The PDK used here is IHP SG13G2 with a modified .lib file: the timing, capacitance and power values were changed, while the .lef, .gds and wire RC files are unchanged. All results below are for the modified .lib, and differ from what the original PDK gives.

<file path="config.mk">
export PLATFORM = ihp-sg13g2
export DESIGN_NAME = pwm_multi_channel
export DESIGN_NICKNAME = d
export VERILOG_FILES = /design/src/rtl/pwm_multi_channel.sv
export SDC_FILE = /design/constraint.sdc
export NUM_CORES = 1
export LEC_CHECK = 0
export ABC_AREA = 1
export BUFFER_PORTS_ARGS = -buffer_cell sg13g2_buf_4
export CORE_MARGIN = 22
export CORE_UTILIZATION = 35
export DETAILED_ROUTE_END_ITERATION = 10
export GPL_TIMING_DRIVEN = 0
export LIB_FILES = /design/modified/sg13g2_stdcell_typ_1p20V_25C.lib
export PLACE_DENSITY_LB_ADDON = 0.08
export SYNTH_ARGS = -nofsm -noshare
export SYNTH_HDL_FRONTEND = slang
export SYNTH_SLANG_ARGS = --single-unit
export TNS_END_PERCENT = 100
</file>
<file path="constraint.sdc">
create_clock -name clock -period 4.85 [get_ports clock]
set_input_delay 0.485 -clock clock [delete_from_list [all_inputs] [get_ports clock]]
set_output_delay 0.485 -clock clock [all_outputs]
set_load 0.01 [all_outputs]
</file>
<file path="src/rtl/pwm_multi_channel.sv">
// Multi-channel PWM generator: one shared period counter (edge or center aligned)
// drives CHANNELS duty comparators; period, mode and duties are double-buffered.
module pwm_multi_channel #(
  parameter int CHANNELS       = 4,
  parameter int WIDTH          = 8,
  parameter int DEFAULT_PERIOD = 15,
  parameter int DEFAULT_DUTY   = 4,
  parameter int ADDR_W         = $clog2(CHANNELS + 2)
) (
  input  logic                clock,
  input  logic                reset_n,
  input  logic                enable,
  input  logic                wr_en,
  input  logic [ADDR_W-1:0]   wr_addr,
  input  logic [WIDTH-1:0]    wr_data,
  output logic [CHANNELS-1:0] pwm_out,
  output logic                period_tick,
  output logic [WIDTH-1:0]    counter
);

  typedef enum logic [1:0] {
    HALT = 2'd0,
    UP   = 2'd1,
    DOWN = 2'd2
  } state_t;

  localparam logic [WIDTH-1:0] ONE   = {{(WIDTH-1){1'b0}}, 1'b1};
  localparam logic [WIDTH-1:0] DEF_P = WIDTH'(DEFAULT_PERIOD);
  localparam logic [WIDTH-1:0] DEF_D = WIDTH'(DEFAULT_DUTY);

  state_t                state_r, state_s;
  logic [WIDTH-1:0]      cnt_r, cnt_s;
  logic [WIDTH-1:0]      pend_period_r, pend_period_s, act_period_r, act_period_s;
  logic                  pend_mode_r, pend_mode_s, act_mode_r, act_mode_s;
  logic [WIDTH-1:0]      pend_duty_r [CHANNELS];
  logic [WIDTH-1:0]      pend_duty_s [CHANNELS];
  logic [WIDTH-1:0]      act_duty_r  [CHANNELS];
  logic [WIDTH-1:0]      act_duty_s  [CHANNELS];
  logic [CHANNELS-1:0]   pwm_r, pwm_s;
  logic                  tick_r, tick_s;
  logic                  load_s;

  // Pending registers with this cycle's write merged in, so a write on a boundary goes straight to active.
  always_comb begin
    pend_period_s = (wr_en && (wr_addr == ADDR_W'(0))) ? wr_data : pend_period_r;
    pend_mode_s   = (wr_en && (wr_addr == ADDR_W'(1))) ? wr_data[0] : pend_mode_r;
    for (int i = 0; i < CHANNELS; i++) begin
      pend_duty_s[i] = (wr_en && (wr_addr == ADDR_W'(i + 2))) ? wr_data : pend_duty_r[i];
    end
  end

  // Counter / direction next state, boundary detection and next-cycle outputs.
  always_comb begin
    state_s = state_r;
    cnt_s   = '0;
    if (!enable) begin
      state_s = HALT;
      cnt_s   = '0;
    end else begin
      case (state_r)
        UP: begin
          if (cnt_r < act_period_r) begin
            cnt_s   = cnt_r + ONE;
            state_s = UP;
          end else if (act_mode_r && (cnt_r > ONE)) begin
            cnt_s   = cnt_r - ONE;
            state_s = DOWN;
          end else begin
            cnt_s   = '0;
            state_s = UP;
          end
        end
        DOWN: begin
          cnt_s   = (cnt_r > ONE) ? (cnt_r - ONE) : '0;
          state_s = (cnt_r > ONE) ? DOWN : UP;
        end
        default: begin
          cnt_s   = '0;
          state_s = UP;
        end
      endcase
    end
    // Counter reloading 0 (or halted) is a period boundary: active takes pending.
    load_s       = !enable || (cnt_s == '0);
    tick_s       = enable && (cnt_s == '0);
    act_period_s = load_s ? pend_period_s : act_period_r;
    act_mode_s   = load_s ? pend_mode_s : act_mode_r;
    for (int i = 0; i < CHANNELS; i++) begin
      act_duty_s[i] = load_s ? pend_duty_s[i] : act_duty_r[i];
      pwm_s[i]      = enable && (cnt_s < act_duty_s[i]);
    end
  end

  // State, parameter and output registers.
  always_ff @(posedge clock or negedge reset_n) begin
    if (!reset_n) begin
      state_r       <= HALT;
      cnt_r         <= '0;
      pend_period_r <= DEF_P;
      act_period_r  <= DEF_P;
      pend_mode_r   <= 1'b0;
      act_mode_r    <= 1'b0;
      pwm_r         <= '0;
      tick_r        <= 1'b0;
      for (int i = 0; i < CHANNELS; i++) begin
        pend_duty_r[i] <= DEF_D;
        act_duty_r[i]  <= DEF_D;
      end
    end else begin
      state_r       <= state_s;
      cnt_r         <= cnt_s;
      pend_period_r <= pend_period_s;
      act_period_r  <= act_period_s;
      pend_mode_r   <= pend_mode_s;
      act_mode_r    <= act_mode_s;
      pwm_r         <= pwm_s;
      tick_r        <= tick_s;
      for (int i = 0; i < CHANNELS; i++) begin
        pend_duty_r[i] <= pend_duty_s[i];
        act_duty_r[i]  <= act_duty_s[i];
      end
    end
  end

  assign pwm_out     = pwm_r;
  assign period_tick = tick_r;
  assign counter     = cnt_r;

endmodule

</file>
<file path="ihp-sg13g2_excerpts/config.mk">
# Excerpt of ihp-sg13g2/config.mk
# A value set with ?= is a default, which the design's own settings replace.
export DONT_USE_CELLS += \
sg13g2_lgcp_1 \
sg13g2_sighold \
sg13g2_slgcp_1 \
sg13g2_dfrbp_2
export CORE_MARGIN ?= 17.5
export PLACE_DENSITY ?= 0.65
export MIN_ROUTING_LAYER    ?= Metal2
export MAX_ROUTING_LAYER    ?= Metal5
</file>
<file path="ihp-sg13g2_excerpts/tech.lef">
# Excerpt of ihp-sg13g2/lef/sg13g2_tech.lef
LAYER Metal1
  TYPE ROUTING ;
  DIRECTION HORIZONTAL ;
  PITCH 0.42 ;
  WIDTH 0.16 ;
END Metal1
LAYER Metal2
  TYPE ROUTING ;
  DIRECTION VERTICAL ;
  PITCH 0.48 ;
  WIDTH 0.20 ;
END Metal2
LAYER Metal3
  TYPE ROUTING ;
  DIRECTION HORIZONTAL ;
  PITCH 0.42 ;
  WIDTH 0.20 ;
END Metal3
LAYER Metal4
  TYPE ROUTING ;
  DIRECTION VERTICAL ;
  PITCH 0.48 ;
  WIDTH 0.20 ;
END Metal4
LAYER Metal5
  TYPE ROUTING ;
  DIRECTION HORIZONTAL ;
  PITCH 0.42 ;
  WIDTH 0.20 ;
END Metal5
# Excerpt of ihp-sg13g2/lef/sg13g2_stdcell.lef
SITE CoreSite
  CLASS CORE ;
  SIZE 0.48 BY 3.78 ;
END CoreSite
</file>
<file path="ihp-sg13g2_excerpts/setRC.tcl">
# Excerpt of ihp-sg13g2/setRC.tcl
# Resistance in kohm and capacitance in pF, per um of wire. Final timing uses extracted values instead.
set_layer_rc -layer Metal2 -resistance 2.53519E-03 -capacitance 1.69121E-04
set_layer_rc -layer Metal3 -resistance 1.54329E-03 -capacitance 1.82832E-04
set_layer_rc -layer Metal4 -resistance 6.31424E-04 -capacitance 1.66454E-04
set_layer_rc -layer Metal5 -resistance 6.84051E-04 -capacitance 8.57431E-05
set_wire_rc -signal -resistance 2.07259E-03 -capacitance 1.73072E-04
set_wire_rc -clock -resistance 2.48603E-03 -capacitance 1.44812E-04
</file>
<file path="ihp-sg13g2_excerpts/modified/cells.lib">
/* modified .lib: these are not the original PDK's values */
/* Excerpt of the modified library that the flow read. It holds, for a selection of cell families,
   the type with the most total area after synthesis (run 1). It also covers part of the worst setup
   path after layout (run 1). Some of that path's arcs have their delay table, with only the index
   points near the path's slews and loads. Of an arc's conditions, only those that set its delay on
   the path are kept. Further tables are examples, with their first few index points only. Other
   cells, attributes and tables are omitted. */
/* /design/modified/sg13g2_stdcell_typ_1p20V_25C.lib (modified) */
library (sg13g2_stdcell_typ_1p20V_25C) {
  delay_model : table_lookup;
  capacitive_load_unit (1,pf);
  leakage_power_unit : "1pW";
  time_unit : "1ns";
  voltage_unit : "1V";
  input_threshold_pct_fall : 50;
  input_threshold_pct_rise : 50;
  nom_voltage : 1.2;
  output_threshold_pct_fall : 50;
  output_threshold_pct_rise : 50;
  slew_lower_threshold_pct_fall : 20;
  slew_lower_threshold_pct_rise : 20;
  slew_upper_threshold_pct_fall : 80;
  slew_upper_threshold_pct_rise : 80;
  power_lut_template (POWER_7x7ds1) {
    variable_1 : input_transition_time;
    variable_2 : total_output_net_capacitance;
  }
  lu_table_template (TIMING_DELAY_7x7ds1) {
    variable_1 : input_net_transition;
    variable_2 : total_output_net_capacitance;
  }
  power_lut_template (passive_POWER_7x1ds1) {
    variable_1 : input_transition_time;
  }
  cell (sg13g2_a21oi_1) {
    area : 9.072;
    cell_leakage_power : 147.675;
    pin (Y) {
      direction : "output";
      function : "!((A1*A2)+B1)";
      max_capacitance : 0.3;
      internal_power () {
        related_pin : "B1";
        rise_power (POWER_7x7ds1) {
          index_1 ("0.0186, 0.0966");
          index_2 ("0.001, 0.0234");
          values ( \
            "0.00178587, 0.00214219", \
            "0.00173854, 0.00194401" \
          );
        }
      }
    }
    pin (A1) {
      direction : "input";
      capacitance : 0.0037674;
      rise_capacitance : 0.0037324;
      fall_capacitance : 0.0038024;
    }
    pin (A2) {
      direction : "input";
      capacitance : 0.00381186;
      rise_capacitance : 0.00386977;
      fall_capacitance : 0.00375395;
    }
    pin (B1) {
      direction : "input";
      capacitance : 0.00359786;
      rise_capacitance : 0.003686;
      fall_capacitance : 0.00350974;
    }
  }
  cell (sg13g2_a22oi_1) {
    area : 10.8486;
    pin (Y) {
      direction : "output";
      function : "!((A1*A2)+(B1*B2))";
      max_capacitance : 0.3;
      timing () {
        related_pin : "A1";
        timing_sense : negative_unate;
        timing_type : combinational;
        when : "(A2 * B1)";
        cell_rise (TIMING_DELAY_7x7ds1) {
          index_1 ("0.0186, 0.0966");
          index_2 ("0.001, 0.0234");
          values ( \
            "0.0821945, 0.282036", \
            "0.124683, 0.332661" \
          );
        }
      }
    }
    pin (A1) {
      direction : "input";
      capacitance : 0.00387951;
      rise_capacitance : 0.00385071;
      fall_capacitance : 0.00390831;
    }
    pin (A2) {
      direction : "input";
      capacitance : 0.00386961;
      rise_capacitance : 0.00393383;
      fall_capacitance : 0.00380541;
    }
    pin (B1) {
      direction : "input";
      capacitance : 0.00379734;
      rise_capacitance : 0.00396881;
      fall_capacitance : 0.00362587;
    }
    pin (B2) {
      direction : "input";
      capacitance : 0.00376924;
      rise_capacitance : 0.00384849;
      fall_capacitance : 0.00369;
    }
  }
  cell (sg13g2_and2_1) {
    area : 9.072;
    cell_leakage_power : 183.021;
    pin (X) {
      direction : "output";
      function : "(A*B)";
      max_capacitance : 0.3;
      timing () {
        related_pin : "A";
        timing_sense : positive_unate;
        timing_type : combinational;
        cell_rise (TIMING_DELAY_7x7ds1) {
          index_1 ("0.0186, 0.0966, 0.174");
          index_2 ("0.001, 0.0234, 0.039");
          values ( \
            "0.0835348, 0.170203, 0.225269", \
            "0.124094, 0.211989, 0.266959", \
            "0.15071, 0.239646, 0.2949" \
          );
        }
      }
    }
    pin (A) {
      direction : "input";
      capacitance : 0.00366129;
      rise_capacitance : 0.00366389;
      fall_capacitance : 0.00365867;
    }
    pin (B) {
      direction : "input";
      capacitance : 0.00365201;
      rise_capacitance : 0.00372888;
      fall_capacitance : 0.00357515;
    }
  }
  cell (sg13g2_buf_1) {
    area : 7.2576;
    pin (X) {
      direction : "output";
      function : "A";
      max_capacitance : 0.3;
      timing () {
        related_pin : "A";
        timing_sense : positive_unate;
        timing_type : combinational;
        cell_rise (TIMING_DELAY_7x7ds1) {
          index_1 ("0.0186, 0.0966");
          index_2 ("0.039, 0.0648");
          values ( \
            "0.171602, 0.249285", \
            "0.208305, 0.285865" \
          );
        }
      }
    }
    pin (A) {
      direction : "input";
      capacitance : 0.00233129;
      rise_capacitance : 0.00236151;
      fall_capacitance : 0.00230107;
    }
  }
  cell (sg13g2_buf_8) {
    area : 23.5872;
    cell_leakage_power : 1142.94;
    pin (X) {
      direction : "output";
      function : "A";
      max_capacitance : 2.4;
    }
    pin (A) {
      direction : "input";
      capacitance : 0.00882275;
      rise_capacitance : 0.00897012;
      fall_capacitance : 0.0086754;
    }
  }
  cell (sg13g2_dfrbpq_1) {
    area : 48.9888;
    cell_leakage_power : 883.193;
    pin (Q) {
      direction : "output";
      function : "IQ";
      max_capacitance : 0.3;
      timing () {
        related_pin : "CLK";
        timing_sense : non_unate;
        timing_type : rising_edge;
        cell_fall (TIMING_DELAY_7x7ds1) {
          index_1 ("0.0186, 0.0966, 0.174");
          index_2 ("0.001, 0.0234, 0.039");
          values ( \
            "0.172799, 0.234212, 0.272979", \
            "0.214921, 0.276475, 0.315395", \
            "0.243238, 0.30476, 0.343637" \
          );
        }
      }
    }
    pin (CLK) {
      direction : "input";
      capacitance : 0.00274198;
      rise_capacitance : 0.00293966;
      fall_capacitance : 0.00251136;
      internal_power () {
        rise_power (passive_POWER_7x1ds1) {
          index_1 ("0.0186, 0.0966, 0.174");
          values ( \
            "0.00618621, 0.00596988, 0.00598466" \
          );
        }
      }
    }
    pin (D) {
      direction : "input";
      capacitance : 0.00140542;
      rise_capacitance : 0.00139543;
      fall_capacitance : 0.00141542;
    }
    pin (RESET_B) {
      direction : "input";
      capacitance : 0.00503579;
      rise_capacitance : 0.00504562;
      fall_capacitance : 0.0050276;
    }
    ff (IQ,IQN) {
      clear : "RESET_B'";
      clocked_on : "CLK";
      next_state : "D";
    }
  }
  cell (sg13g2_inv_1) {
    area : 5.4432;
    cell_leakage_power : 86.3144;
    pin (Y) {
      direction : "output";
      function : "!(A)";
      max_capacitance : 0.3;
      timing () {
        related_pin : "A";
        timing_sense : negative_unate;
        timing_type : combinational;
        cell_fall (TIMING_DELAY_7x7ds1) {
          index_1 ("0.0966, 0.174");
          index_2 ("0.001, 0.0234");
          values ( \
            "0.0436526, 0.129635", \
            "0.0554475, 0.167085" \
          );
        }
      }
    }
    pin (A) {
      direction : "input";
      capacitance : 0.00398576;
      rise_capacitance : 0.00405769;
      fall_capacitance : 0.00391384;
    }
  }
  cell (sg13g2_mux2_1) {
    area : 18.144;
    cell_leakage_power : 312.851;
    pin (X) {
      direction : "output";
      function : "(!S*A0)+(S*A1)";
      max_capacitance : 0.3;
      timing () {
        related_pin : "A0";
        timing_sense : positive_unate;
        timing_type : combinational;
        cell_rise (TIMING_DELAY_7x7ds1) {
          index_1 ("0.0186, 0.0966, 0.174");
          index_2 ("0.001, 0.0234, 0.039");
          values ( \
            "0.0925374, 0.175255, 0.227248", \
            "0.134134, 0.217242, 0.269348", \
            "0.162441, 0.246594, 0.298868" \
          );
        }
      }
    }
    pin (A0) {
      direction : "input";
      capacitance : 0.00361472;
      rise_capacitance : 0.00366991;
      fall_capacitance : 0.0035595;
    }
    pin (A1) {
      direction : "input";
      capacitance : 0.00374999;
      rise_capacitance : 0.00380497;
      fall_capacitance : 0.00369502;
    }
    pin (S) {
      direction : "input";
      capacitance : 0.0065654;
      rise_capacitance : 0.00662557;
      fall_capacitance : 0.00650524;
    }
  }
  cell (sg13g2_nand2_1) {
    area : 7.2576;
    cell_leakage_power : 145.43;
    pin (Y) {
      direction : "output";
      function : "!(A*B)";
      max_capacitance : 0.3;
      timing () {
        related_pin : "A";
        timing_sense : negative_unate;
        timing_type : combinational;
        cell_rise (TIMING_DELAY_7x7ds1) {
          index_1 ("0.0186, 0.0966, 0.174");
          index_2 ("0.001, 0.0234, 0.039");
          values ( \
            "0.0356673, 0.136371, 0.204251", \
            "0.0686178, 0.203335, 0.273637", \
            "0.0850615, 0.256394, 0.335091" \
          );
        }
      }
    }
    pin (A) {
      direction : "input";
      capacitance : 0.00430004;
      rise_capacitance : 0.00436218;
      fall_capacitance : 0.00423789;
    }
    pin (B) {
      direction : "input";
      capacitance : 0.0044374;
      rise_capacitance : 0.00461308;
      fall_capacitance : 0.0042617;
    }
  }
  cell (sg13g2_nor2_1) {
    area : 7.2576;
    cell_leakage_power : 67.9973;
    pin (Y) {
      direction : "output";
      function : "!(A+B)";
      max_capacitance : 0.3;
      internal_power () {
        related_pin : "B";
        rise_power (POWER_7x7ds1) {
          index_1 ("0.0186, 0.0966, 0.174");
          index_2 ("0.001, 0.0234, 0.039");
          values ( \
            "0.00208262, 0.00247215, 0.00247449", \
            "0.00200484, 0.002236, 0.00226911", \
            "0.00214851, 0.00221537, 0.00223312" \
          );
        }
      }
    }
    pin (A) {
      direction : "input";
      capacitance : 0.00437858;
      rise_capacitance : 0.00433754;
      fall_capacitance : 0.00441962;
    }
    pin (B) {
      direction : "input";
      capacitance : 0.00420345;
      rise_capacitance : 0.00430959;
      fall_capacitance : 0.00409729;
    }
  }
  cell (sg13g2_nor2b_2) {
    area : 12.7008;
    pin (Y) {
      direction : "output";
      function : "!(A+!B_N)";
      max_capacitance : 0.6;
      timing () {
        related_pin : "A";
        timing_sense : negative_unate;
        timing_type : combinational;
        cell_rise (TIMING_DELAY_7x7ds1) {
          index_1 ("0.0186, 0.0966");
          index_2 ("0.001, 0.0468, 0.078, 0.1296");
          values ( \
            "0.0414746, 0.225339, 0.347074, 0.547259", \
            "0.0692622, 0.273028, 0.394952, 0.595887" \
          );
        }
      }
    }
    pin (A) {
      direction : "input";
      capacitance : 0.00816718;
      rise_capacitance : 0.00839229;
      fall_capacitance : 0.00794208;
    }
    pin (B_N) {
      direction : "input";
      capacitance : 0.00385988;
      rise_capacitance : 0.00392403;
      fall_capacitance : 0.00379572;
    }
  }
  cell (sg13g2_o21ai_1) {
    area : 9.072;
    cell_leakage_power : 145.636;
    pin (Y) {
      direction : "output";
      function : "!((A1+A2)*B1)";
      max_capacitance : 0.3;
      timing () {
        related_pin : "A1";
        timing_sense : negative_unate;
        timing_type : combinational;
        cell_rise (TIMING_DELAY_7x7ds1) {
          index_1 ("0.0186, 0.0966, 0.174");
          index_2 ("0.001, 0.0234");
          values ( \
            "0.117641, 0.393584", \
            "0.167813, 0.450616", \
            "0.200436, 0.499426" \
          );
        }
      }
    }
    pin (A1) {
      direction : "input";
      capacitance : 0.00441673;
      rise_capacitance : 0.00453808;
      fall_capacitance : 0.00429539;
    }
    pin (A2) {
      direction : "input";
      capacitance : 0.00437619;
      rise_capacitance : 0.00462108;
      fall_capacitance : 0.00413129;
    }
    pin (B1) {
      direction : "input";
      capacitance : 0.00420462;
      rise_capacitance : 0.0043225;
      fall_capacitance : 0.00408673;
    }
  }
  cell (sg13g2_xnor2_1) {
    area : 14.5152;
    cell_leakage_power : 202.558;
    pin (Y) {
      direction : "output";
      function : "!(A^B)";
      max_capacitance : 0.3;
      timing () {
        related_pin : "A";
        timing_sense : non_unate;
        timing_type : combinational;
        cell_rise (TIMING_DELAY_7x7ds1) {
          index_1 ("0.0186, 0.0966");
          index_2 ("0.001, 0.0234");
          values ( \
            "0.0783304, 0.268438", \
            "0.11799, 0.31476" \
          );
        }
      }
    }
    pin (A) {
      direction : "input";
      capacitance : 0.00837647;
      rise_capacitance : 0.00842592;
      fall_capacitance : 0.00832701;
    }
    pin (B) {
      direction : "input";
      capacitance : 0.00758158;
      rise_capacitance : 0.00761332;
      fall_capacitance : 0.00754984;
    }
  }
}
</file>
(results with the modified .lib)
## The excerpt's cells in the synthesized netlist (run 1)

Cells by type:

| cell type | number | total area (um^2) |
|---|---|---|
| dfrbpq_1 | 97 | 4751.9 |
| nor2_1 | 73 | 529.8 |
| a21oi_1 | 50 | 453.6 |
| nor2b_2 | 34 | 431.8 |
| inv_1 | 69 | 375.6 |
| nand2_1 | 39 | 283.0 |
| a22oi_1 | 21 | 227.8 |
| buf_8 | 6 | 141.5 |
| mux2_1 | 6 | 108.9 |
| xnor2_1 | 7 | 101.6 |
| buf_1 | 11 | 79.8 |
| o21ai_1 | 8 | 72.6 |
| and2_1 | 2 | 18.1 |
| types not in the excerpt (15) | 122 | 1355.4 |
| all cells | 545 | 8931.5 |

## Cell delays on the worst setup path of the routed design (run 1)

Extracted parasitics: loads include the wires, and delays are computed at the effective capacitance, not at the whole load.

| launch | value |
|---|---|
| path type | register to register |
| clock arrival at the launching flip-flop | 0.3275 ns |

Arc by arc:

| cell type | timing arc | edge in and out | wire delay to the input (ns) | input slew (ns) | load capacitance (pF) | cell delay (ns) |
|---|---|---|---|---|---|---|
| dfrbpq_1 | CLK -> Q | rise -> fall | 0.0000 | 0.0326 | 0.0244 | 0.2441 |
| nor2_1 | B -> Y | fall -> rise | 0.0004 | 0.0905 | 0.0159 | 0.2054 |
| nor2b_1 | A -> Y | rise -> fall | 0.0002 | 0.2047 | 0.0045 | 0.1000 |
| nor2_1 | B -> Y | fall -> rise | 0.0000 | 0.0703 | 0.0046 | 0.0988 |
| nor2b_2 | B_N -> Y | rise -> rise | 0.0000 | 0.0860 | 0.0153 | 0.2075 |
| nor2b_2 | A -> Y | rise -> fall | 0.0003 | 0.1098 | 0.0087 | 0.0752 |
| nor2b_2 | A -> Y | fall -> rise | 0.0001 | 0.0494 | 0.0107 | 0.0929 |
| nor2b_2 | A -> Y | rise -> fall | 0.0001 | 0.0867 | 0.0086 | 0.0677 |
| nor2b_2 | A -> Y | fall -> rise | 0.0000 | 0.0441 | 0.0182 | 0.1220 |
| nor2b_2 | A -> Y | rise -> fall | 0.0003 | 0.1250 | 0.0182 | 0.1046 |
| nor2b_2 | A -> Y | fall -> rise | 0.0002 | 0.0732 | 0.0493 | 0.2680 |
| nor3_2 | C -> Y | rise -> fall | 0.0004 | 0.2902 | 0.0588 | 0.2891 |
| [... 3 more ...] | - | - | - | - | - | - |
| buf_8 | A -> X | rise -> rise | 0.0036 | 0.2134 | 0.0242 | 0.1478 |
| buf_2 | A -> X | rise -> rise | 0.0000 | 0.0369 | 0.0997 | 0.2248 |
| buf_16 | A -> X | rise -> rise | 0.0021 | 0.2249 | 0.0241 | 0.1452 |
| buf_2 | A -> X | rise -> rise | 0.0002 | 0.0323 | 0.0836 | 0.1981 |
| buf_8 | A -> X | rise -> rise | 0.0023 | 0.1899 | 0.0195 | 0.1398 |
| buf_1 | A -> X | rise -> rise | 0.0001 | 0.0337 | 0.0625 | 0.2490 |
| nor2_1 | B -> Y | rise -> fall | 0.0006 | 0.2789 | 0.0074 | 0.1351 |
| a21oi_2 | B1 -> Y | fall -> rise | 0.0001 | 0.0977 | 0.0101 | 0.1450 |
| inv_1 | A -> Y | rise -> fall | 0.0001 | 0.1268 | 0.0091 | 0.0830 |
| a22oi_1 | A1 -> Y | fall -> rise | 0.0000 | 0.0583 | 0.0050 | 0.1402 |
| nor2b_1 | B_N -> Y | rise -> rise | 0.0000 | 0.1963 | 0.0052 | 0.2104 |
| nor2b_1 | A -> Y | rise -> fall | 0.0000 | 0.0892 | 0.0039 | 0.0683 |

| end of the path | value |
|---|---|
| data arrival time | 4.5666 ns |
| data required time | 5.0454 ns |
| setup slack | 0.4788 ns |

(results with the modified .lib)
==> out/metrics.cfg, run 1 <==
[run_status]
status = finished with violations
violations = fanout limit

[die]
die_y_um = 203.8
pin_count = 28
start_util_pct = 35.31
tap_cells = 0
fp.coreArea_sq_mm = 0.02530
row_count = 42
die_area_sq_mm = 0.04151
chipWidth_um = 203.8

[min_path]
whs_path_depth = 1
min_path_type = reg2reg
hold_path_end = act_period_r[0]
min_from = act_period_r[0]

[power]
p_seq_share_pct = 46.2
combPwrFrac_pct = 17.9
p_leak_nw = 1610
power.share.switching_pct = 29.03
p_sw_uw = 455.6
p_clk_share_pct = 35.9
internal-power_mw = 1.112
p_total_mw = 1.570
vdd_drop_max_v = 0.002183
power_density_mw_per_mm2 = 150.2

[global_route]
grt_pass1_wl_mm = 26.45
grt_use_total_pct = 5.780
grt_pass1_vias = 3853
antenna_found_initial = 0
grt_max_degree = 17
grt.overflow.total = 0

[route]
drt-total-wl_mm = 16.96
first_pass_iters = 4
viasPerCell = 5.677
top_layer = Metal4
route.vias.total = 3616
drcViolationCount = 0
dr.first_iter.drc_count = 108
post_drt_wl_per_cell_um = 26.63
wl_metal2_mm = 9.466
dr_wl_metal3_mm = 7.466
antenna_left = 0
wl_metal4_um = 30

[final_layout]
finalNonFillerCells = 637
multi_input_area_sq_mm = 0.003444
drive_gt1_share_pct = 26.06
syn_to_final_growth_pct = 16.96
utilization_pct = 41.29
nNetsFinal = 639
regArea_sq_mm = 0.004752
fill_cells = 1584
antenna_cells = 0
final_area_sq_mm = 0.01045

[worst_setup_path]
cp_common_cell = nor2b_2
r2r_end = pwm_out[0]
cp_slowest_stage_delay_ns = 0.29
ff2ff_path_depth = 26
crit_type = reg2reg
cp.required_ns = 5.05
crit_path_end_kind = flop
cp_num_buf_inv = 9
crit_family = simple AND/OR/NAND/NOR gates
r2r-start = counter[3]
crit_fanout = 8
cpMaxStageDelayCell = nor3_2
arrival_ns = 4.57
critPathLaunchType = flop
reg2reg_slack_ns = 0.48

[clocking]
holdBufCountCts = 0
cts.sinks = 97
clk_latency_ns = 0.33
cts.clk_slew.worst_paths_ns = 0.03
post-cts-setup-buffers = 0
root_buffer = buf_8
clockBufferDepth = 2
htree_levels = 4
numCtsBuffers = 17
cts_tree = built

[sta]
slew_violations = 0
setup_viol = 0
finalSetupTns_ns = 0
tightest_slew_ns = 0.5433
rsz0062_at_grt = false
period_share_pct = 90.13
finalClockSkew_ns = 0.001922
hold_ws_ns = 0.3802
fmax_mhz = 228.8
period_needed_ns = 4.371
finalWorstSetupSlack_ns = 0.4789
max_slew_margin_pct = 78.33
fanout_violations = 1
hold_viol = 0

[logic_synthesis]
synth_seq_cells = 97
yosys_warnings = 1
synthCells = 545
syn_area_per_cell_sq_um = 16.39
yosysUniqueCellTypes = 28
syn_nets = 560
yosysSeqAreaShare_pct = 53.20
mappedNetlistArea_sq_mm = 0.008932

[placement]
dp_hpwl_mm = 13.50
portBuffers = 26
placed_cell_area_sq_mm = 0.009556
pre_cts_slack_ns = -0.1219
routabilityCongestion = 0.4840
dp.cells = 605

[run]
drv_cap = 0

[worst max-delay path by stage]
stage,startpoint,endpoint,slack (ns),depth (start not counted)
2_1_floorplan,counter[2],pwm_out[2],1.83,26
3_3_place_gp,counter[1],pwm_out[0],1.22,25
3_5_place_dp,counter[3],act_period_r[1],-0.12,23
4_1_cts,counter[3],act_period_r[6],0.05,24
5_1_grt,counter[3],act_period_r[6],0.07,24
6_report,counter[3],pwm_out[0],0.48,26
[cells by family (layout without fill, tap and decap cells)]
kind of cell	Yosys count	in the layout	synth area share, %
compound gates	94	94	10.88
xor+xnor	7	7	1.138
simple gates	247	247	25.31
mux	6	6	1.219
buf+inv	94	186	8.248
flops	97	97	53.20
[state kept, by name, summed over array words and instances (netlist names), 2 cells and up]
register / count
pwm_out: 4
state_r: 2
pend_period_r: 8
counter: 8
act_duty_r: 32
act_period_r: 8
pend_duty_r: 32
[final cells by class]
class / instances / area share [%]
multi-input cells: 354 / 32.96
flip-flops and latches: 97 / 45.48
plain buffers: 20 / 3.074
clock buffers: 32 / 8.475
repair buffers: 60 / 6.026
inverters: 74 / 3.977
[cell usage in the layout (no fill, tap or decap), drive strengths merged, types with 6 or more instances in the layout]
| cell type | n |
|---|---|
| buf | 112 |
| nor2 | 109 |
| dfrbpq | 97 |
| inv | 74 |
| nor2b | 66 |
| a21oi | 65 |
| nand2 | 41 |
| nor3 | 23 |
| a22oi | 21 |
| o21ai | 8 |
| xnor2 | 7 |
| mux2 | 6 |
[synth_stat cells]
master | n | area (sq um)
nor2_2 | 36 | 391.9
dfrbpq_1 | 97 | 4752
and2_1 | 2 | 18.14
buf_16 | 2 | 90.72
nand2_2 | 2 | 21.77
xnor2_1 | 7 | 101.6
inv_1 | 69 | 375.6
inv_4 | 1 | 10.89
nor3_1 | 21 | 190.5
and2_2 | 1 | 10.89
mux2_1 | 6 | 108.9
a21oi_1 | 50 | 453.6
nor2b_1 | 32 | 290.3
buf_2 | 1 | 9.072
inv_2 | 4 | 29.03
nand2_1 | 39 | 283.0
nor4_2 | 1 | 21.77
buf_1 | 11 | 79.83
buf_8 | 6 | 141.5
nand2b_1 | 1 | 9.072
nor3_2 | 2 | 32.66
nor2_1 | 73 | 529.8
nand4_1 | 1 | 10.89
nand3_1 | 2 | 18.14
nor2b_2 | 34 | 431.8
a22oi_1 | 21 | 227.8
a21oi_2 | 15 | 217.7
o21ai_1 | 8 | 72.58
[power by group through the flow]
stage / Combinational [mW] / Sequential [mW] / Clock [mW]
after detailed placement: 0.282 / 0.733 / 0
after CTS: 0.285 / 0.727 / 0.577
after floorplan: 0.214 / 0.726 / 0
final: 0.281 / 0.726 / 0.563
after global placement: 0.273 / 0.732 / 0
after global routing: 0.314 / 0.734 / 0.608
[per-layer routing]
metal,vias up,track usage (%)
Metal4,0,0
Metal5,-,0
Metal3,14,9.225
Metal2,1620,14.47
Metal1,1982,-
[timing repair]
action                                  4_1_cts  5_1_grt
pin swaps                                     0        0
cloned                                        0        0
gates resized for setup                       1        2
endpoints found under the setup margin       11       11
No activity file was read; power rests on OpenSTA's default activity.
==> inputs of run 2 (changes only) <==
- CORE_ASPECT_RATIO: default -> 0.8
- CTS_CLUSTER_SIZE: default -> 5
(results with the modified .lib)
==> run 2 against run 1 <==
  * The flow still finishes with violations (fanout limit)
  * Worst hold slack improved by 0.012 ns
  * First-iteration DRC count increased by 8.3%
  * Power increased by 0.23%
  * Global-route usage increased by 0.10 points
  * Combinational power about the same
  * Non-clock buffer count unchanged
  * Wire length increased by 1.0%
  * Maximum frequency decreased by 0.13%
  * Die area increased by 0.21%
  * Via count increased by 0.55%
  * Cell count unchanged
  * Clock power increased by 0.7%
  * Critical endpoint is now pwm_out[1]
  * Highest routed layer unchanged
==> out/metrics.cfg, run 2 (same netlist as run 1, synthesis figures left out) <==
[run_status]
status = finished with violations
violations = fanout limit

[route]
first_pass_iters = 4  ; unchanged
antenna_left = 0  ; unchanged
drt-total-wl_mm = 17.13  ; +1.0%
post_drt_wl_per_cell_um = 26.90  ; +1.0%
viasPerCell = 5.708  ; +0.55%
drcViolationCount = 0  ; unchanged
route.vias.total = 3636  ; +0.55%
dr.first_iter.drc_count = 117  ; +8.3%

[placement]
dp_hpwl_mm = 13.68  ; +1.3%
portBuffers = 26  ; unchanged
routabilityCongestion = 0.4531  ; -6.4%

[die]
die_area_sq_mm = 0.04160  ; +0.21%
tap_cells = 0  ; unchanged
die_y_um = 186.9  ; -8.3%
pin_count = 28  ; unchanged
start_util_pct = 35.86  ; +0.56 points
fp.coreArea_sq_mm = 0.02491  ; -1.6%
row_count = 37  ; -12%
chipWidth_um = 222.6  ; +9.3%

[sta]
fanout_violations = 1  ; unchanged
tightest_slew_ns = 0.5548  ; +0.01153 ns
period_share_pct = 90.25  ; +0.12 points
hold_viol = 0  ; unchanged
hold_ws_ns = 0.3922  ; +0.01204 ns
slew_violations = 0  ; unchanged
fmax_mhz = 228.5  ; -0.13%
setup_viol = 0  ; unchanged
rsz0062_at_grt = false
max_slew_margin_pct = 77.87  ; -0.46 points
finalClockSkew_ns = 0.006595  ; +0.004673 ns
finalSetupTns_ns = 0  ; unchanged
period_needed_ns = 4.377  ; +0.005883 ns

[global_route]
antenna_found_initial = 0  ; unchanged
grt.overflow.total = 0  ; unchanged
grt_pass1_wl_mm = 26.55  ; +0.41%
grt_pass1_vias = 3900  ; +1.2%
grt_max_degree = 17  ; unchanged
grt_use_total_pct = 5.881  ; +0.10 points

[power]
internal-power_mw = 1.112  ; about the same
vdd_drop_max_v = 0.002322  ; +6.4%
combPwrFrac_pct = 17.7  ; -0.2 points
power.share.switching_pct = 29.19  ; +0.16 points
p_seq_share_pct = 46.2  ; about the same
p_leak_nw = 1572  ; -2.4%
p_sw_uw = 459.2  ; +0.79%
p_clk_share_pct = 36.1  ; +0.2 points
power_density_mw_per_mm2 = 150.6  ; +0.23%

[clocking]
clk_latency_ns = 0.33  ; about the same
clockBufferDepth = 2  ; unchanged
root_buffer = buf_8
numCtsBuffers = 17  ; unchanged
htree_levels = 4  ; unchanged
cts_tree = built
cts.clk_slew.worst_paths_ns = 0.03  ; about the same
cts.sinks = 97  ; unchanged

[min_path]
min_path_type = reg2reg

[worst_setup_path]
crit_type = reg2reg
arrival_ns = 4.57  ; about the same
crit_path_end_kind = flop
crit_fanout = 8  ; unchanged
critPathLaunchType = flop
cp.required_ns = 5.05  ; about the same

[final_layout]
layout_common_cells = dfrbpq_1 (97), nor2_1 (73), inv_1 (69), a21oi_1 (50), buf_1 (42)
drive_gt1_share_pct = 26.06  ; unchanged
utilization_pct = 41.95  ; +0.65 points
layout_commonest_cell = dfrbpq_1
nNetsFinal = 639  ; unchanged
syn_to_final_growth_pct = 16.96  ; unchanged
largestRegisters = act_duty_r: 32 flops, pend_duty_r: 32 flops
antenna_cells = 0  ; unchanged

[run]
drv_cap = 0  ; unchanged

run 2: worst paths after layout:
kind / from / end / slack [ns] / cells after the start
max: counter[2] / pwm_out[1] / 0.47 / 27
min: act_period_r[0] / act_period_r[0] / 0.39 / 1
max reg2reg: counter[2] / pwm_out[1] / 0.47 / 27
min reg2reg: act_period_r[0] / act_period_r[0] / 0.39 / 1
max in group asynchronous: reset_n / counter[1] / 3.54 / 5
min in group asynchronous: reset_n / pend_duty_r[27] / 0.66 / 2
run 2: repair_timing:
item / CTS / global route
setup buffers: 0 / 0
gates resized for setup: 1 / 2
pin swaps: 0 / 0
setup endpoints to repair: 9 / 11
hold buffers: 0 / 0
cloned: 0 / 0
run 2: critical path, cell delays in order (launching register included):
cell and delay, ns:
dfrbpq_1 0.22, buf_8 0.10, and2_2 0.12, nor2b_1 0.12, nor2_1 0.11, nor2b_2 0.20, nor2b_2 0.07, nor2b_2 0.09
nor2b_2 0.07, nor2b_2 0.13, nor2b_2 0.11, nor2b_2 0.25, nor3_2 0.27, nor2b_2 0.13, buf_8 0.12, buf_2 0.21
buf_8 0.15, buf_2 0.23, buf_16 0.15, buf_2 0.19, buf_8 0.14, buf_1 0.28, nor2_1 0.14, a21oi_2 0.15
inv_1 0.08, a22oi_1 0.14, nor2b_1 0.22, nor2b_1 0.08
run 2: final cells by class:
class,instances,area [sq um]
plain buffers,20,321.1
inverters,74,415.5
fillers,1544,14460
flip-flops and latches,97,4752
clock buffers,32,885.4
repair buffers,60,629.6
multi-input cells,354,3444
run 2: stage by stage:
step / power (mW) / setup slack (ns) / instances / cell area, sq um
after global placement: 1.003 / 1.326 / 571 / 9310
after floorplan: 0.9400 / 1.830 / 545 / 8932
after detailed placement: 1.014 / -0.09088 / 605 / 9556
final: 1.573 / 0.4730 / 637 / 10450
after global routing: 1.656 / 0.1060 / 637 / 10450
after CTS: 1.588 / 0.07858 / 637 / 10440
run 2: power by group through the flow:
stage                     combinational [mW]  clock [mW]  sequential (mW)
after detailed placement               0.280           0            0.734
after global routing                   0.312       0.609            0.735
after CTS                              0.282       0.578            0.728
final                                  0.279       0.567            0.727
after floorplan                        0.214           0            0.726
after global placement                 0.271           0            0.732
run 2: layer usage:
layer   GRT usage (%)  routed length (um)  vias up  part of all wire, %
Metal5              0                   0        -                    0
Metal4              0                 117        0                 0.68
Metal3          10.31                8211       23                   48
Metal2          13.56                8805     1630                   51
Metal1              -                   -     1983                    -
==> inputs of run 3 (changes only) <==
- ABC_AREA: 1 -> default
- PLACE_DENSITY_LB_ADDON: 0.08 -> 0.2
(results with the modified .lib)
==> run 3 against run 2 <==
  * The flow still finishes with violations (fanout limit)
  * Clock-buffer cell count is the same
  * Utilization rose by 0.18 points
  * Synthesized cell count down 12%
  * Worst setup slack gained 0.18 ns
  * Sequential cell count did not move
  * Area after synthesis is 2.0% higher
  * Global-route usage about the same
  * Non-clock buffer count is 8 higher
  * First-iteration DRC count rose by 68%
  * Sequential power up 4.4%
  * Critical endpoint is now pwm_out[2]
  * Largest cell class unchanged
==> out/metrics.cfg, run 3 <==
[final_layout]
fill_cells = 1503  ; -2.7%
utilization_pct = 42.13  ; +0.18 points
final_area_sq_mm = 0.01061  ; +1.5%
largestRegisters = act_duty_r: 32 flops, pend_duty_r: 32 flops
layout_common_cells = dfrbpq_1 (97), mux2_1 (65), buf_1 (44), nand2_1 (32), buf_4 (28)
nNetsFinal = 570  ; -11%
syn_to_final_growth_pct = 16.41
layout_commonest_cell = dfrbpq_1
drive_gt1_share_pct = 16.55  ; -9.5 points
antenna_cells = 0  ; unchanged

[logic_synthesis]
yosys_warnings = 1  ; unchanged
netlist.area_leader.share_pct = 52.16  ; -1.0 points
synth.most_common_cell = dfrbpq_1
synth_seq_cells = 97  ; unchanged
mappedNetlistArea_sq_mm = 0.009110  ; +2.0%
synth_area_leaders = dfrbpq_1 (52%), mux2_1 (13%), a221oi_1 (3.0%)
synth_commonest_cells = dfrbpq_1 (97), mux2_1 (65), nand2_1 (32), o21ai_1 (27), inv_1 (25)
syn_nets = 492  ; -12%
synthFlopType = dfrbpq_1
yosysUniqueCellTypes = 37  ; +32%
yosysSeqAreaShare_pct = 52.16  ; -1.0 points
synthCells = 477  ; -12%
syn_area_per_cell_sq_um = 19.10  ; +17%
synth.largest_area_cell = dfrbpq_1

[route]
first_pass_iters = 4  ; unchanged
drcViolationCount = 0  ; unchanged
dr.first_iter.drc_count = 196  ; +68%
post_drt_wl_per_cell_um = 31.98  ; +19%
antenna_left = 0  ; unchanged
route.vias.total = 3785  ; +4.1%
viasPerCell = 6.664  ; +17%
drt-total-wl_mm = 18.16  ; +6.0%

[clocking]
cts.sinks = 97  ; unchanged
cts_tree = built
holdBufCountCts = 0  ; unchanged
cts.repair.resized = 0  ; -1
clk_latency_ns = 0.33  ; about the same
post-cts-setup-buffers = 0  ; unchanged
root_buffer = buf_8
numCtsBuffers = 17  ; unchanged
cts.clk_slew.worst_paths_ns = 0.03  ; about the same
clockBufferDepth = 2  ; unchanged
htree_levels = 4  ; unchanged

[global_route]
grt_max_degree = 17  ; unchanged
antenna_found_initial = 0  ; unchanged
grt_use_total_pct = 5.890  ; +0.0097 points
grt.overflow.total = 0  ; unchanged
grt_pass1_wl_mm = 28.31  ; +6.6%
grt_pass1_vias = 3973  ; +1.9%

[sta]
rsz0062_at_grt = false
hold_ws_ns = 0.3696  ; -0.02263 ns
hold_viol = 0  ; unchanged
max_slew_margin_pct = 60.53  ; -17 points
tightest_slew_ns = 0.9896  ; +0.4348 ns
finalClockSkew_ns = 0.005320  ; -0.001275 ns
fmax_mhz = 238.1  ; +4.2%
finalWorstSetupSlack_ns = 0.6495  ; +0.1765 ns
slew_violations = 0  ; unchanged
period_needed_ns = 4.201  ; -0.1765 ns
period_share_pct = 86.61  ; -3.6 points
setup_viol = 0  ; unchanged
fanout_violations = 1  ; unchanged
finalSetupTns_ns = 0  ; unchanged

[placement]
placed_cell_area_sq_mm = 0.009720  ; +1.7%
pre_cts_slack_ns = 0.7553  ; +0.8462 ns
dp_hpwl_mm = 14.04  ; +2.6%
routabilityCongestion = 0.4845  ; +6.9%
portBuffers = 25  ; -3.8%

[min_path]
min_path_type = reg2reg

[worst_setup_path]
cp_num_buf_inv = 7  ; -3
crit_family = simple AND/OR/NAND/NOR gates
cp_slowest_stage_delay_ns = 0.47  ; +0.19 ns
cp.required_ns = 5.04  ; about the same
crit_path_end_kind = flop
arrival_ns = 4.39  ; -0.18 ns
crit_fanout = 8  ; unchanged
cpMaxStageDelayCell = nor4_2
critPathLaunchType = flop
cp_cell_sequence = buf_8 -> buf_1 -> and2_2 -> nor4_2 -> a221oi_1 -> o21ai_1 -> buf_2 -> buf_2 -> buf_1 -> nor3_1 -> nor4_2 -> buf_1 -> buf_1 -> o21ai_1 -> nor4_1 -> a21o_1
cp_common_cell = buf_1
crit_type = reg2reg

[run_status]
status = finished with violations
violations = fanout limit

[die]
fp.coreArea_sq_mm = 0.02517  ; +1.1%
tap_cells = 0  ; unchanged
row_count = 37  ; unchanged
start_util_pct = 36.19  ; +0.32 points
die_area_sq_mm = 0.04225  ; +1.6%
pin_count = 28  ; unchanged
die_y_um = 188.3  ; +0.76%
chipWidth_um = 224.4  ; +0.79%

[power]
power_density_mw_per_mm2 = 149.4  ; -0.76%
vdd_drop_max_v = 0.001500  ; -35%
p_leak_nw = 1614  ; +2.6%

[run]
drv_cap = 0  ; unchanged

run 3: per-layer routing:
layer | up-vias | GRT usage [%] | wire, um
Metal5 | - | 0 | 0
Metal4 | 0 | 0.07257 | 482
Metal3 | 72 | 10.25 | 8813
Metal2 | 1800 | 13.58 | 8869
Metal1 | 1913 | - | -
run 3: through the flow:
step / total power [mW] / instances
global placement: 1.014 / 502
finish: 1.585 / 568
global route: 1.667 / 568
CTS: 1.599 / 568
floorplan: 0.9370 / 477
detailed placement: 1.026 / 536
run 3: cell type report:
type	count	area (sq um)	area share, %
Timing Repair Buffer	59	609.6	5.748
Multi-Input combinational cell	325	3772	35.57
Buffer	29	442.7	4.174
Sequential cell	97	4752	44.81
Clock buffer	32	885.4	8.349
Inverter	26	143.3	1.352
run 3: worst paths after layout:
path / startpoint / cells past startpoint / endpoint / slack [ns]
min in group asynchronous: reset_n / 2 / pend_duty_r[7] / 0.51
max: counter[2] / 16 / pwm_out[2] / 0.65
max reg2reg: counter[2] / 16 / pwm_out[2] / 0.65
max in group asynchronous: reset_n / 4 / act_duty_r[28] / 3.71
min reg2reg: act_period_r[0] / 1 / act_period_r[0] / 0.37
min: act_period_r[0] / 1 / act_period_r[0] / 0.37
run 3: power breakdown:
part	switching, mW	total, mW	internal [mW]
registers	0.0432	0.759	0.716
clock network	0.252	0.564	0.310
logic	0.167	0.262	0.0947
run 3: logic make-up (layout without fill, tap and decap cells):
family / count (synthesis) / count (layout) / share of synthesized area, %
simple gates: 172 / 172 / 17.13
flops: 97 / 97 / 52.16
compound gates: 82 / 82 / 10.08
mux: 70 / 70 / 14.04
buf+inv: 55 / 146 / 6.433
xor+xnor: 1 / 1 / 0.1593
